**config.mk**
```make
export PLATFORM = ihp-sg13g2
export DESIGN_NAME = rc_sequencer
export DESIGN_NICKNAME = d
export VERILOG_FILES = /design/src/rtl/rc_pkg.sv /design/src/rtl/rc_lfsr_step.sv /design/src/rtl/rc_sequencer.sv
export SDC_FILE = /design/constraint.sdc
export NUM_CORES = 1
export LEC_CHECK = 0
export BUFFER_PORTS_ARGS = -buffer_cell sg13g2_buf_2
export CORE_AREA = 20 20 83 86
export CTS_CLUSTER_SIZE = 8
export DETAILED_ROUTE_END_ITERATION = 8
export DIE_AREA = 0 0 103 106
export PLACE_DENSITY = 0.77
export SYNTH_ARGS = -nofsm -noshare
export SYNTH_HDL_FRONTEND = slang
export SYNTH_HIERARCHICAL = 1
export SYNTH_SLANG_ARGS = --single-unit
```
**constraint.sdc**
```tcl
create_clock -name clk -period 1.4 [get_ports clk]
set_input_delay 0.14 -clock clk [delete_from_list [all_inputs] [get_ports clk]]
set_output_delay 0.14 -clock clk [all_outputs]
set_load 0.01 [all_outputs]
```
**src/rtl/rc_pkg.sv**
```systemverilog
// Shared lane masks, FSM state type and default LFSR constants for the
// round-constant sequencer.
package rc_pkg;

    localparam logic [3:0][7:0] RC_LANE_MASK = {8'h40, 8'h54, 8'h11, 8'h05};
    localparam logic [7:0]      DEFAULT_INIT = 8'h6C;
    localparam logic [7:0]      DEFAULT_TAPS = 8'hC6;

    typedef enum logic [1:0] {
        IDLE,
        PRIME,
        RUN,
        DONE
    } rc_state_t;

endpackage

```
**src/rtl/rc_lfsr_step.sv**
```systemverilog
// Combinational one-step LFSR advance in both directions; the inverse
// undoes the forward shift by recovering the bit that fell off the top.
module rc_lfsr_step
    import rc_pkg::*;
#(
    parameter int                LFSR_W = 8,
    parameter logic [LFSR_W-1:0] TAPS   = LFSR_W'(DEFAULT_TAPS)
) (
    input  logic [LFSR_W-1:0] i_q,
    output logic [LFSR_W-1:0] o_next,
    output logic [LFSR_W-1:0] o_prev
);

    assign o_next = {i_q[LFSR_W-2:0], ^(i_q & TAPS)};
    assign o_prev = {i_q[0] ^ (^(i_q[LFSR_W-1:1] & TAPS[LFSR_W-2:0])), i_q[LFSR_W-1:1]};

endmodule

```
**src/rtl/rc_sequencer.sv**
```systemverilog
// Round-constant sequencer streaming LFSR-derived constants over valid/ready.
// Reverse order (dir, PRIME, inverse step) is built only with RC_SEQUENCER_REVERSE_EN.
module rc_sequencer
    import rc_pkg::*;
#(
    parameter int                LFSR_W = 8,
    parameter int                LANES  = 4,
    parameter int                ROUNDS = 16,
    parameter logic [LFSR_W-1:0] INIT   = LFSR_W'(DEFAULT_INIT),
    parameter logic [LFSR_W-1:0] TAPS   = LFSR_W'(DEFAULT_TAPS)
) (
    input  logic                        clk,
    input  logic                        rst_n,
    input  logic                        start,
    input  logic                        dir,
    input  logic                        clear,
    output logic                        rc_valid,
    input  logic                        rc_ready,
    output logic [LANES*LFSR_W-1:0]     rc_data,
    output logic [$clog2(ROUNDS)-1:0]   rc_round,
    output logic                        rc_last,
    output logic                        busy,
    output logic                        done
);

    localparam int             RW       = $clog2(ROUNDS);
    localparam logic [RW-1:0]  LAST_IDX = RW'(ROUNDS - 1);
    localparam logic [RW-1:0]  ONE      = RW'(1);

    rc_state_t                 r_state, w_stateNext;
    logic [LFSR_W-1:0]         r_q, w_qNext, w_next, w_prev;
    logic [RW-1:0]             r_round, w_roundNext;
    logic                      w_reverse, w_handshake;
    logic [LANES*LFSR_W-1:0]   w_lanes;

`ifdef RC_SEQUENCER_REVERSE_EN
    localparam logic [RW-1:0]  PRIME_END = RW'(ROUNDS - 2);
    logic                      r_dir, w_dirNext;
    assign w_reverse = r_dir;
`else
    logic                      w_unused_dirPrev;
    assign w_reverse        = 1'b0;
    assign w_unused_dirPrev = dir ^ (^w_prev);
`endif

    rc_lfsr_step #(
        .LFSR_W (LFSR_W),
        .TAPS   (TAPS)
    ) u_step (
        .i_q    (r_q),
        .o_next (w_next),
        .o_prev (w_prev)
    );

    // The register holds s_r; the emitted constant is built from one step ahead.
    for (genvar k = 0; k < LANES; k++) begin : g_lane
        assign w_lanes[k*LFSR_W +: LFSR_W] = w_next ^ LFSR_W'(RC_LANE_MASK[k]);
    end

    assign rc_valid    = (r_state == RUN);
    assign busy        = (r_state == PRIME) || (r_state == RUN);
    assign done        = (r_state == DONE);
    assign rc_round    = r_round;
    assign rc_last     = rc_valid && (w_reverse ? (r_round == '0) : (r_round == LAST_IDX));
    assign rc_data     = rc_valid ? w_lanes : '0;
    assign w_handshake = rc_valid & rc_ready;

    always_comb begin
        w_stateNext = r_state;
        w_qNext     = r_q;
        w_roundNext = r_round;
`ifdef RC_SEQUENCER_REVERSE_EN
        w_dirNext   = r_dir;
`endif
        case (r_state)
            IDLE: begin
                if (start) begin
                    w_qNext     = INIT;
                    w_roundNext = '0;
`ifdef RC_SEQUENCER_REVERSE_EN
                    w_dirNext   = dir;
                    w_stateNext = dir ? PRIME : RUN;
`else
                    w_stateNext = RUN;
`endif
                end
            end
`ifdef RC_SEQUENCER_REVERSE_EN
            // Walk forward to s_{ROUNDS-1}, using the round counter as the cycle count.
            PRIME: begin
                w_qNext     = w_next;
                w_roundNext = r_round + ONE;
                if (r_round == PRIME_END) begin
                    w_stateNext = RUN;
                end
            end
`endif
            RUN: begin
                if (w_handshake) begin
                    if (rc_last) begin
                        w_stateNext = DONE;
                    end
`ifdef RC_SEQUENCER_REVERSE_EN
                    else if (r_dir) begin
                        w_qNext     = w_prev;
                        w_roundNext = r_round - ONE;
                    end
`endif
                    else begin
                        w_qNext     = w_next;
                        w_roundNext = r_round + ONE;
                    end
                end
            end
            DONE:    w_stateNext = IDLE;
            default: w_stateNext = IDLE;
        endcase
        if (clear) begin
            w_stateNext = IDLE;
        end
    end

    always_ff @(posedge clk) begin
        if (!rst_n) begin
            r_state <= IDLE;
            r_q     <= INIT;
            r_round <= '0;
`ifdef RC_SEQUENCER_REVERSE_EN
            r_dir   <= 1'b0;
`endif
        end else begin
            r_state <= w_stateNext;
            r_q     <= w_qNext;
            r_round <= w_roundNext;
`ifdef RC_SEQUENCER_REVERSE_EN
            r_dir   <= w_dirNext;
`endif
        end
    end

endmodule

```
==> results.json, run 1 <==
{
  "intPower_uw": 600.5,
  "nFillCells": 248,
  "grt_max_degree": 9,
  "skew_ps": 0.9575,
  "switching_share_pct": 18.59,
  "arrival_ps": 1120,
  "dieHeight_um": 106,
  "status": "finished clean",
  "drc": 0,
  "crit_path_max_fanout": 8,
  "firstDrtPassIters": 4,
  "leakagePower_uw": 0.1149,
  "final_util_pct": 53.41,
  "netlist_area_um2": 1751,
  "tns_ps": 0,
  "final_cell_area_um2": 2016,
  "hold_class": "primary input to flop",
  "period_minus_slack_ps": 1260,
  "slew_headroom_pct": 93.07,
  "dp.cells": 157,
  "dp_hpwl_um": 3034,
  "post-place-ws_ps": 253.9,
  "fin_crit_sh_pct": 89.98,
  "vias": 806,
  "critPathKind": "flop to output pin",
  "drt_iter0_drc": 58,
  "fmax_mhz": 793.8,
  "combPwrFrac_pct": 10.7,
  "num_rows": 16,
  "root_buffer": "buf_2",
  "nets": 168,
  "core_area_um2": 3774,
  "clockBufferDepth": 2,
  "cpPeakStageDelay_ps": 260,
  "setup_violations": 0,
  "setup_slack_ps": 140.2,
  "clockPowerShare_pct": 17.5,
  "diodes": 0,
  "io_buffer_count": 44,
  "required_ps": 1260,
  "fin_cells": 160,
  "max-cap-violations": 0,
  "yosysWarnings": 4,
  "syn_area_per_cell_um2": 13.47,
  "io_pins": 46,
  "rsz0062_at_grt": "false",
  "p_switching_uw": 137.2,
  "p_seq_share_pct": 71.8,
  "htree_num_levels": 1,
  "die_x_um": 103,
  "cts_tree": "done",
  "syn_inst": 130,
  "path_cells": "nand2b_2 -> inv_8 -> nand3_1 -> buf_2 -> inv_1 -> buf_2",
  "routed_wl_um": 3651,
  "place.gp.congestion": 0.5392,
  "grt_pass1_vias": 794,
  "critPathCaptureType": "output pin",
  "slowest_stage": "dfrbpq_1",
  "powerDensity_nw_per_um2": 366.0,
  "clkTransAtPathRegs_ps": 80,
  "initial_utilization_pct": 46.39,
  "avgViaCountPerCell": 5.038,
  "irDropWorstVdd_uv": 2616,
  "syn2layout_area_growth_pct": 15.13,
  "placed_area_um2": 1987,
  "crit_top_cell": "buf_2",
  "maxSlewViolCount": 0,
  "grt_overflow_total": 0,
  "worstSkewPairLatency_ps": 180,
  "worstSetupStartpointType": "flop",
  "die_area_um2": 10920,
  "drv_fanout": 0,
  "ant_nets": 0,
  "drive_above_1_share_pct": 31.87,
  "taps": 0,
  "grt_pass1_wl_um": 5371,
  "grt_usage_pct": 4.682,
  "cts.sinks": 14,
  "tightest_slew_ps": 173.7,
  "wire_per_inst_um": 22.82,
  "cts_buffers": 3,
  "antenna_found_initial": 0,
  "finalHoldViolations": 0
}
sequential cells by signal (all words and copies together) (netlist names):
name	flops
r_q	8
r_state	2
rc_round	4
repair_timing:
action	in CTS	in global routing
gates resized for setup	0	1
setup buffers	0	0
setup endpoints to repair	0	1
hold buffers	0	0
metrics by stage:
step	hold WS (ps)	power [uW]
5_1_grt	129.5	765.9
6_report	136.8	737.8
2_1_floorplan	255.6	598.4
3_3_place_gp	284.6	619.8
3_5_place_dp	287.8	621.5
4_1_cts	127.8	743.3
layout by cell type (no fill, tap or decap):
master,instances
a21o_1,2
a21oi_1,9
and2_1,11
and3_1,4
buf_1,7
buf_2,48
dfrbpq_1,14
inv_1,4
inv_8,1
mux2_1,1
nand2_1,6
nand2b_1,4
nand2b_2,1
nand3_1,3
nand4_1,4
nor2_1,6
nor2b_1,1
nor2b_2,1
nor3_1,5
nor4_1,1
o21ai_1,9
tiehi,14
xnor2_1,2
xor2_1,2
worst paths after layout:
path	cells past startpoint	slack [ps]	to	from
max	6	140	rc_last	r_state[0]
min	3	140	r_state[1]	clear
max reg2reg	5	280	r_q[1]	r_state[0]
min reg2reg	2	310	r_q[0]	r_q[0]
power by group through the flow:
stage	sequential, uW	combinational (uW)	clock, uW
2_1_floorplan	541	57.6	0
3_3_place_gp	542	78.0	0
3_5_place_dp	542	79.5	0
4_1_cts	529	79.8	135
5_1_grt	528	87.6	150
6_report	530	79.2	129
worst max-delay path, delay by kind of cell (launching register included):
kind / cells / cell delay [ps]
flops: 1 / 260
buf+inv: 4 / 330
simple gates: 2 / 350
metal layers:
metal / GRT usage [%] / routed length, um / up-vias
Metal2: 13.06 / 2156 / 335
Metal1: - / - / 456
Metal4: 0 / 49 / 0
Metal3: 6.649 / 1444 / 15
Metal5: 0 / 0 / -
layout make-up:
class                           instances  area [um2]  share of cell area, %
Inverter                                5       39.92                  1.980
Tie cell                               14       101.6                  5.041
Multi-Input combinational cell         72       702.2                  34.83
Clock buffer                            3       27.22                  1.350
Timing Repair Buffer                   52       459.0                  22.77
Sequential cell                        14       685.8                  34.02
Power figures use the tool's default switching activity.
==> inputs of run 2 (changes only) <==
--- a/config.mk
+++ b/config.mk
@@ -11,6 +11,7 @@
 export DETAILED_ROUTE_END_ITERATION = 8
 export DIE_AREA = 0 0 103 106
 export PLACE_DENSITY = 0.77
+export SKIP_CTS_REPAIR_TIMING = 1
 export SYNTH_ARGS = -nofsm -noshare
 export SYNTH_HDL_FRONTEND = slang
 export SYNTH_HIERARCHICAL = 1
==> constraint.sdc (replaced) <==
create_clock -name clk -period 1.3 [get_ports clk]
set_input_delay 0.13 -clock clk [delete_from_list [all_inputs] [get_ports clk]]
set_output_delay 0.13 -clock clk [all_outputs]
set_load 0.01 [all_outputs]
==> run 2 against run 1 <==
  * Sequential cell count is the same
  * Worst setup slack lost 43 ps
  * Clock skew is essentially flat
  * Combinational power grew 7.8%
  * Largest power group unchanged
  * Highest routed layer unchanged
==> results.json, run 2 (same netlist as run 1, synthesis figures left out) <==
{
  "tightest_slew_ps": 180.0,
  "grt_usage_pct": 4.605,
  "core_area_um2": 3774,
  "setup_violations": 0,
  "initial_utilization_pct": 46.39,
  "grt_max_degree": 9,
  "drv_fanout": 0,
  "holdCritStartpoint": "clear",
  "final_util_pct": 53.75,
  "p_switching_uw": 141.0,
  "die_x_um": 103,
  "r2r_start": "r_state[0]",
  "max-cap-violations": 0,
  "cts.sinks": 14,
  "r2r_slack_ps": 240,
  "largest_reg_flops": 8,
  "hold_class": "primary input to flop",
  "status": "finished clean",
  "firstDrtPassIters": 4,
  "clockBufferDepth": 2,
  "switching_share_pct": 17.88,
  "arrival_ps": 1070,
  "io_buffer_count": 44,
  "num_rows": 16,
  "drt_iter0_drc": 72,
  "antenna_found_initial": 0,
  "syn2layout_area_growth_pct": 15.85,
  "drc": 0,
  "powerDensity_nw_per_um2": 389.0,
  "intPower_uw": 647.9,
  "final_cell_mix": "buf_2, tiehi, dfrbpq_1",
  "maxSlewViolCount": 0,
  "grt_overflow_total": 0,
  "clkTransAtPathRegs_ps": 80,
  "dp_hpwl_um": 3068,
  "ant_nets": 0,
  "vias": 846,
  "fin_crit_sh_pct": 92.55,
  "taps": 0,
  "grt_pass1_vias": 822,
  "diodes": 0,
  "dr_wl_metal3_um": 1410,
  "cts_tree": "done",
  "slew_headroom_pct": 92.82,
  "critPathCaptureType": "output pin",
  "routed_wl_um": 3655,
  "cts_buffers": 3,
  "htree_num_levels": 1,
  "report.power.total_uw": 789.0,
  "setup_slack_ps": 96.89,
  "dieHeight_um": 106,
  "period_minus_slack_ps": 1203,
  "irDropWorstVdd_uv": 3065,
  "worstSkewPairLatency_ps": 170,
  "worstSetupStartpointType": "flop",
  "nets": 169,
  "wire_per_inst_um": 22.70,
  "io_pins": 46,
  "post-place-ws_ps": 174.5,
  "clockPowerShare_pct": 16.7,
  "crit_path_max_fanout": 7,
  "required_ps": 1170,
  "holdPathStages": 3,
  "finalHoldViolations": 0,
  "reg2reg_depth": 5,
  "p_seq_share_pct": 72.5,
  "grt_pass1_wl_um": 5472,
  "fmax_mhz": 831.2,
  "die_area_um2": 10920,
  "avgViaCountPerCell": 5.255,
  "leakagePower_uw": 0.1172,
  "wl_metal4_um": 39,
  "top_register": "r_q",
  "rsz0062_at_grt": "false",
  "combPwrFrac_pct": 10.8,
  "crit_start": "r_state[0]",
  "skew_ps": 0.7758,
  "critPathKind": "flop to output pin",
  "drive_above_1_share_pct": 33.54,
  "place.gp.congestion": 0.5379,
  "root_buffer": "buf_2",
  "wl_metal2_um": 2205,
  "tns_ps": 0,
  "layout_commonest_cell": "buf_2"
}
run 2: cell count changes in the layout (fill, tap and decap cells not counted), sizes merged:
cell / delta
buf: +1
run 2: final cells by class:
cell class,instances,area (um2)
repair buffers,53,468.1
tie cells,14,101.6
inverters,5,39.92
fillers,233,1745
clock buffers,3,27.22
flip-flops and latches,14,689.5
multi-input cells,72,702.2
run 2: worst max-delay path, stage by stage, from the launching register on:
cell and delay, ps:
dfrbpq_2 230, nand2b_2 170, inv_8 50, nand3_1 90
buf_2 120, buf_2 110, inv_1 40, buf_2 80
run 2: final timing paths:
check,end
setup / recovery,rc_last
hold / removal,r_state[0]
setup reg to reg,r_q[6]
hold reg to reg,r_q[0]
run 2: power groups by stage:
| stage | combinational [uW] | clock [uW] | sequential, uW |
|---|---|---|---|
| 2_1_floorplan | 62.1 | 0 | 582 |
| 3_3_place_gp | 84.0 | 0 | 584 |
| 3_5_place_dp | 85.2 | 0 | 584 |
| 4_1_cts | 85.5 | 142 | 570 |
| 5_1_grt | 94.1 | 154 | 570 |
| 6_report | 85.4 | 132 | 572 |
run 2: through the flow:
stage                     std cells  instance area, um2  hold WS [ps]
after global routing            161                2029         123.9
after CTS                       161                2021         122.9
after floorplan                 143                1845         245.6
final                           161                2029         131.6
after global placement          158                1994         286.4
after detailed placement        158                1994         287.1
run 2: metal layers:
metal   vias up  part of all wire (%)  GRT usage [%]
Metal1      455                     -              -
Metal2      381                    60          13.20
Metal3       10                    39          6.287
Metal4        0                   1.1              0
Metal5        -                     0              0
==> inputs of run 3 (changes only) <==
--- a/config.mk
+++ b/config.mk
@@ -10,8 +10,10 @@
 export CTS_CLUSTER_SIZE = 8
 export DETAILED_ROUTE_END_ITERATION = 8
 export DIE_AREA = 0 0 103 106
+export MAX_ROUTING_LAYER = Metal4
 export PLACE_DENSITY = 0.77
 export SKIP_CTS_REPAIR_TIMING = 1
+export SKIP_LAST_GASP = 1
 export SYNTH_ARGS = -nofsm -noshare
 export SYNTH_HDL_FRONTEND = slang
 export SYNTH_HIERARCHICAL = 1
==> run 3 against run 2 <==
  * Register-to-register slack is essentially flat
  * Worst setup slack improved by 4.0 ps
  * Critical path type unchanged
  * Hold slack worse by 1.3 ps
  * Utilization did not move
  * Global-route usage rose by 1.9 points
  * Sequential share of layout area is the same
  * Maximum frequency rose by 0.33%
  * Non-clock buffer count stayed put
  * Sequential power is essentially flat
  * Clock skew grew 2.1 ps
  * Die area unchanged
==> results.json, run 3 (same netlist as run 1, synthesis figures left out) <==
{
  "diodes": 0,
  "skew_ps": 2.913,
  "leakagePower_uw": 0.1172,
  "io_buffer_count": 44,
  "cts_buffers": 3,
  "clkTransAtPathRegs_ps": 80,
  "path_cells": "nand2b_2 -> inv_8 -> nand3_1 -> buf_2 -> buf_2 -> inv_1 -> buf_2",
  "firstDrtPassIters": 4,
  "slowest_stage": "dfrbpq_2",
  "powerDensity_nw_per_um2": 389.9,
  "core_area_um2": 3774,
  "initial_utilization_pct": 46.39,
  "drive_above_1_share_pct": 33.54,
  "critPathKind": "flop to output pin",
  "maxSlewViolCount": 0,
  "hold_class": "primary input to flop",
  "grt_pass1_wl_um": 5479,
  "dp.cells": 158,
  "cts_tree": "done",
  "grt_overflow_total": 0,
  "die_x_um": 103,
  "irDropWorstVdd_uv": 3107,
  "arrival_ps": 1070,
  "critPathCaptureType": "output pin",
  "avgViaCountPerCell": 5.335,
  "max-cap-violations": 0,
  "routed_wl_um": 3651,
  "placed_area_um2": 1994,
  "wire_per_inst_um": 22.68,
  "grt_pass1_vias": 826,
  "syn2layout_area_growth_pct": 15.85,
  "slew_headroom_pct": 92.84,
  "ant_nets": 0,
  "layout_commonest_cell": "buf_2",
  "htree_num_levels": 1,
  "required_ps": 1170,
  "final_cell_area_um2": 2029,
  "worstSetupStartpointType": "flop",
  "clockBufferDepth": 2,
  "io_pins": 46,
  "antenna_found_initial": 0,
  "tightest_slew_ps": 179.5,
  "num_rows": 16,
  "cp_num_buf_inv": 5,
  "critical_path.top_delay_family": "buffers and inverters",
  "grt_usage_pct": 6.483,
  "crit_path_max_fanout": 7,
  "drc": 0,
  "final_cell_mix": "buf_2, tiehi, dfrbpq_1",
  "crit_top_cell": "buf_2",
  "dieHeight_um": 106,
  "grt_max_degree": 9,
  "taps": 0,
  "root_buffer": "buf_2",
  "drv_fanout": 0,
  "top_register": "r_q",
  "place.gp.congestion": 0.6681,
  "worstSkewPairLatency_ps": 180,
  "period_minus_slack_ps": 1199,
  "dp_hpwl_um": 3068,
  "status": "finished clean",
  "fin_crit_sh_pct": 92.24,
  "die_area_um2": 10920,
  "finalHoldViolations": 0,
  "cts.sinks": 14,
  "largest_reg_flops": 8,
  "vias": 859,
  "cpPeakStageDelay_ps": 230,
  "fin_cells": 161,
  "drt_iter0_drc": 66,
  "nets": 169,
  "rsz0062_at_grt": "false",
  "fmax_mhz": 834.0,
  "setup_violations": 0
}
run 3: cell counts in the layout (fill, tap and decap cells not counted):
Identical to the previous run, type by type.
run 3: layout make-up:
cell class,count,area (um2)
fillers,233,1745
multi-input cells,72,702.2
flip-flops and latches,14,689.5
repair buffers,53,468.1
tie cells,14,101.6
inverters,5,39.92
clock buffers,3,27.22
run 3: worst paths after layout:
check	cells after the start	slack, ps	startpoint	end
setup / recovery	7	100	r_state[0]	rc_last
hold / removal	3	130	clear	r_state[0]
setup reg to reg	5	240	r_state[0]	r_q[6]
hold reg to reg	2	310	r_q[0]	r_q[0]
run 3: worst min-delay path, delay by kind of cell:
| kind | cells | cell delay [ps] |
|---|---|---|
| AND/OR/NAND/NOR | 2 | 100 |
| buffers and inverters | 1 | 50 |
run 3: per-stage QoR:
stage | utilization (%) | setup WS, ps | hold slack (ps) | TNS [ps] | power [uW]
after floorplan | - | 299.4 | 245.6 | 0 | 644.4
after global placement | 52.84 | 194.5 | 286.4 | 0 | 667.5
after detailed placement | 52.84 | 174.5 | 287.1 | 0 | 668.8
after CTS | 53.56 | -18.95 | 122.9 | -18.95 | 797.4
after global routing | 53.75 | 21.11 | 123.9 | 0 | 817.7
final | 53.75 | 100.9 | 130.3 | 0 | 791.0
run 3: power by group:
part / switching, uW / internal (uW)
combinational: 51.4 / 34.1
clock: 87.1 / 46.7
sequential: 4.65 / 567
run 3: per-layer routing:
metal	track usage [%]	wire length [um]
Metal5	-	0
Metal4	0	63
Metal2	13.29	2173
Metal3	6.254	1414
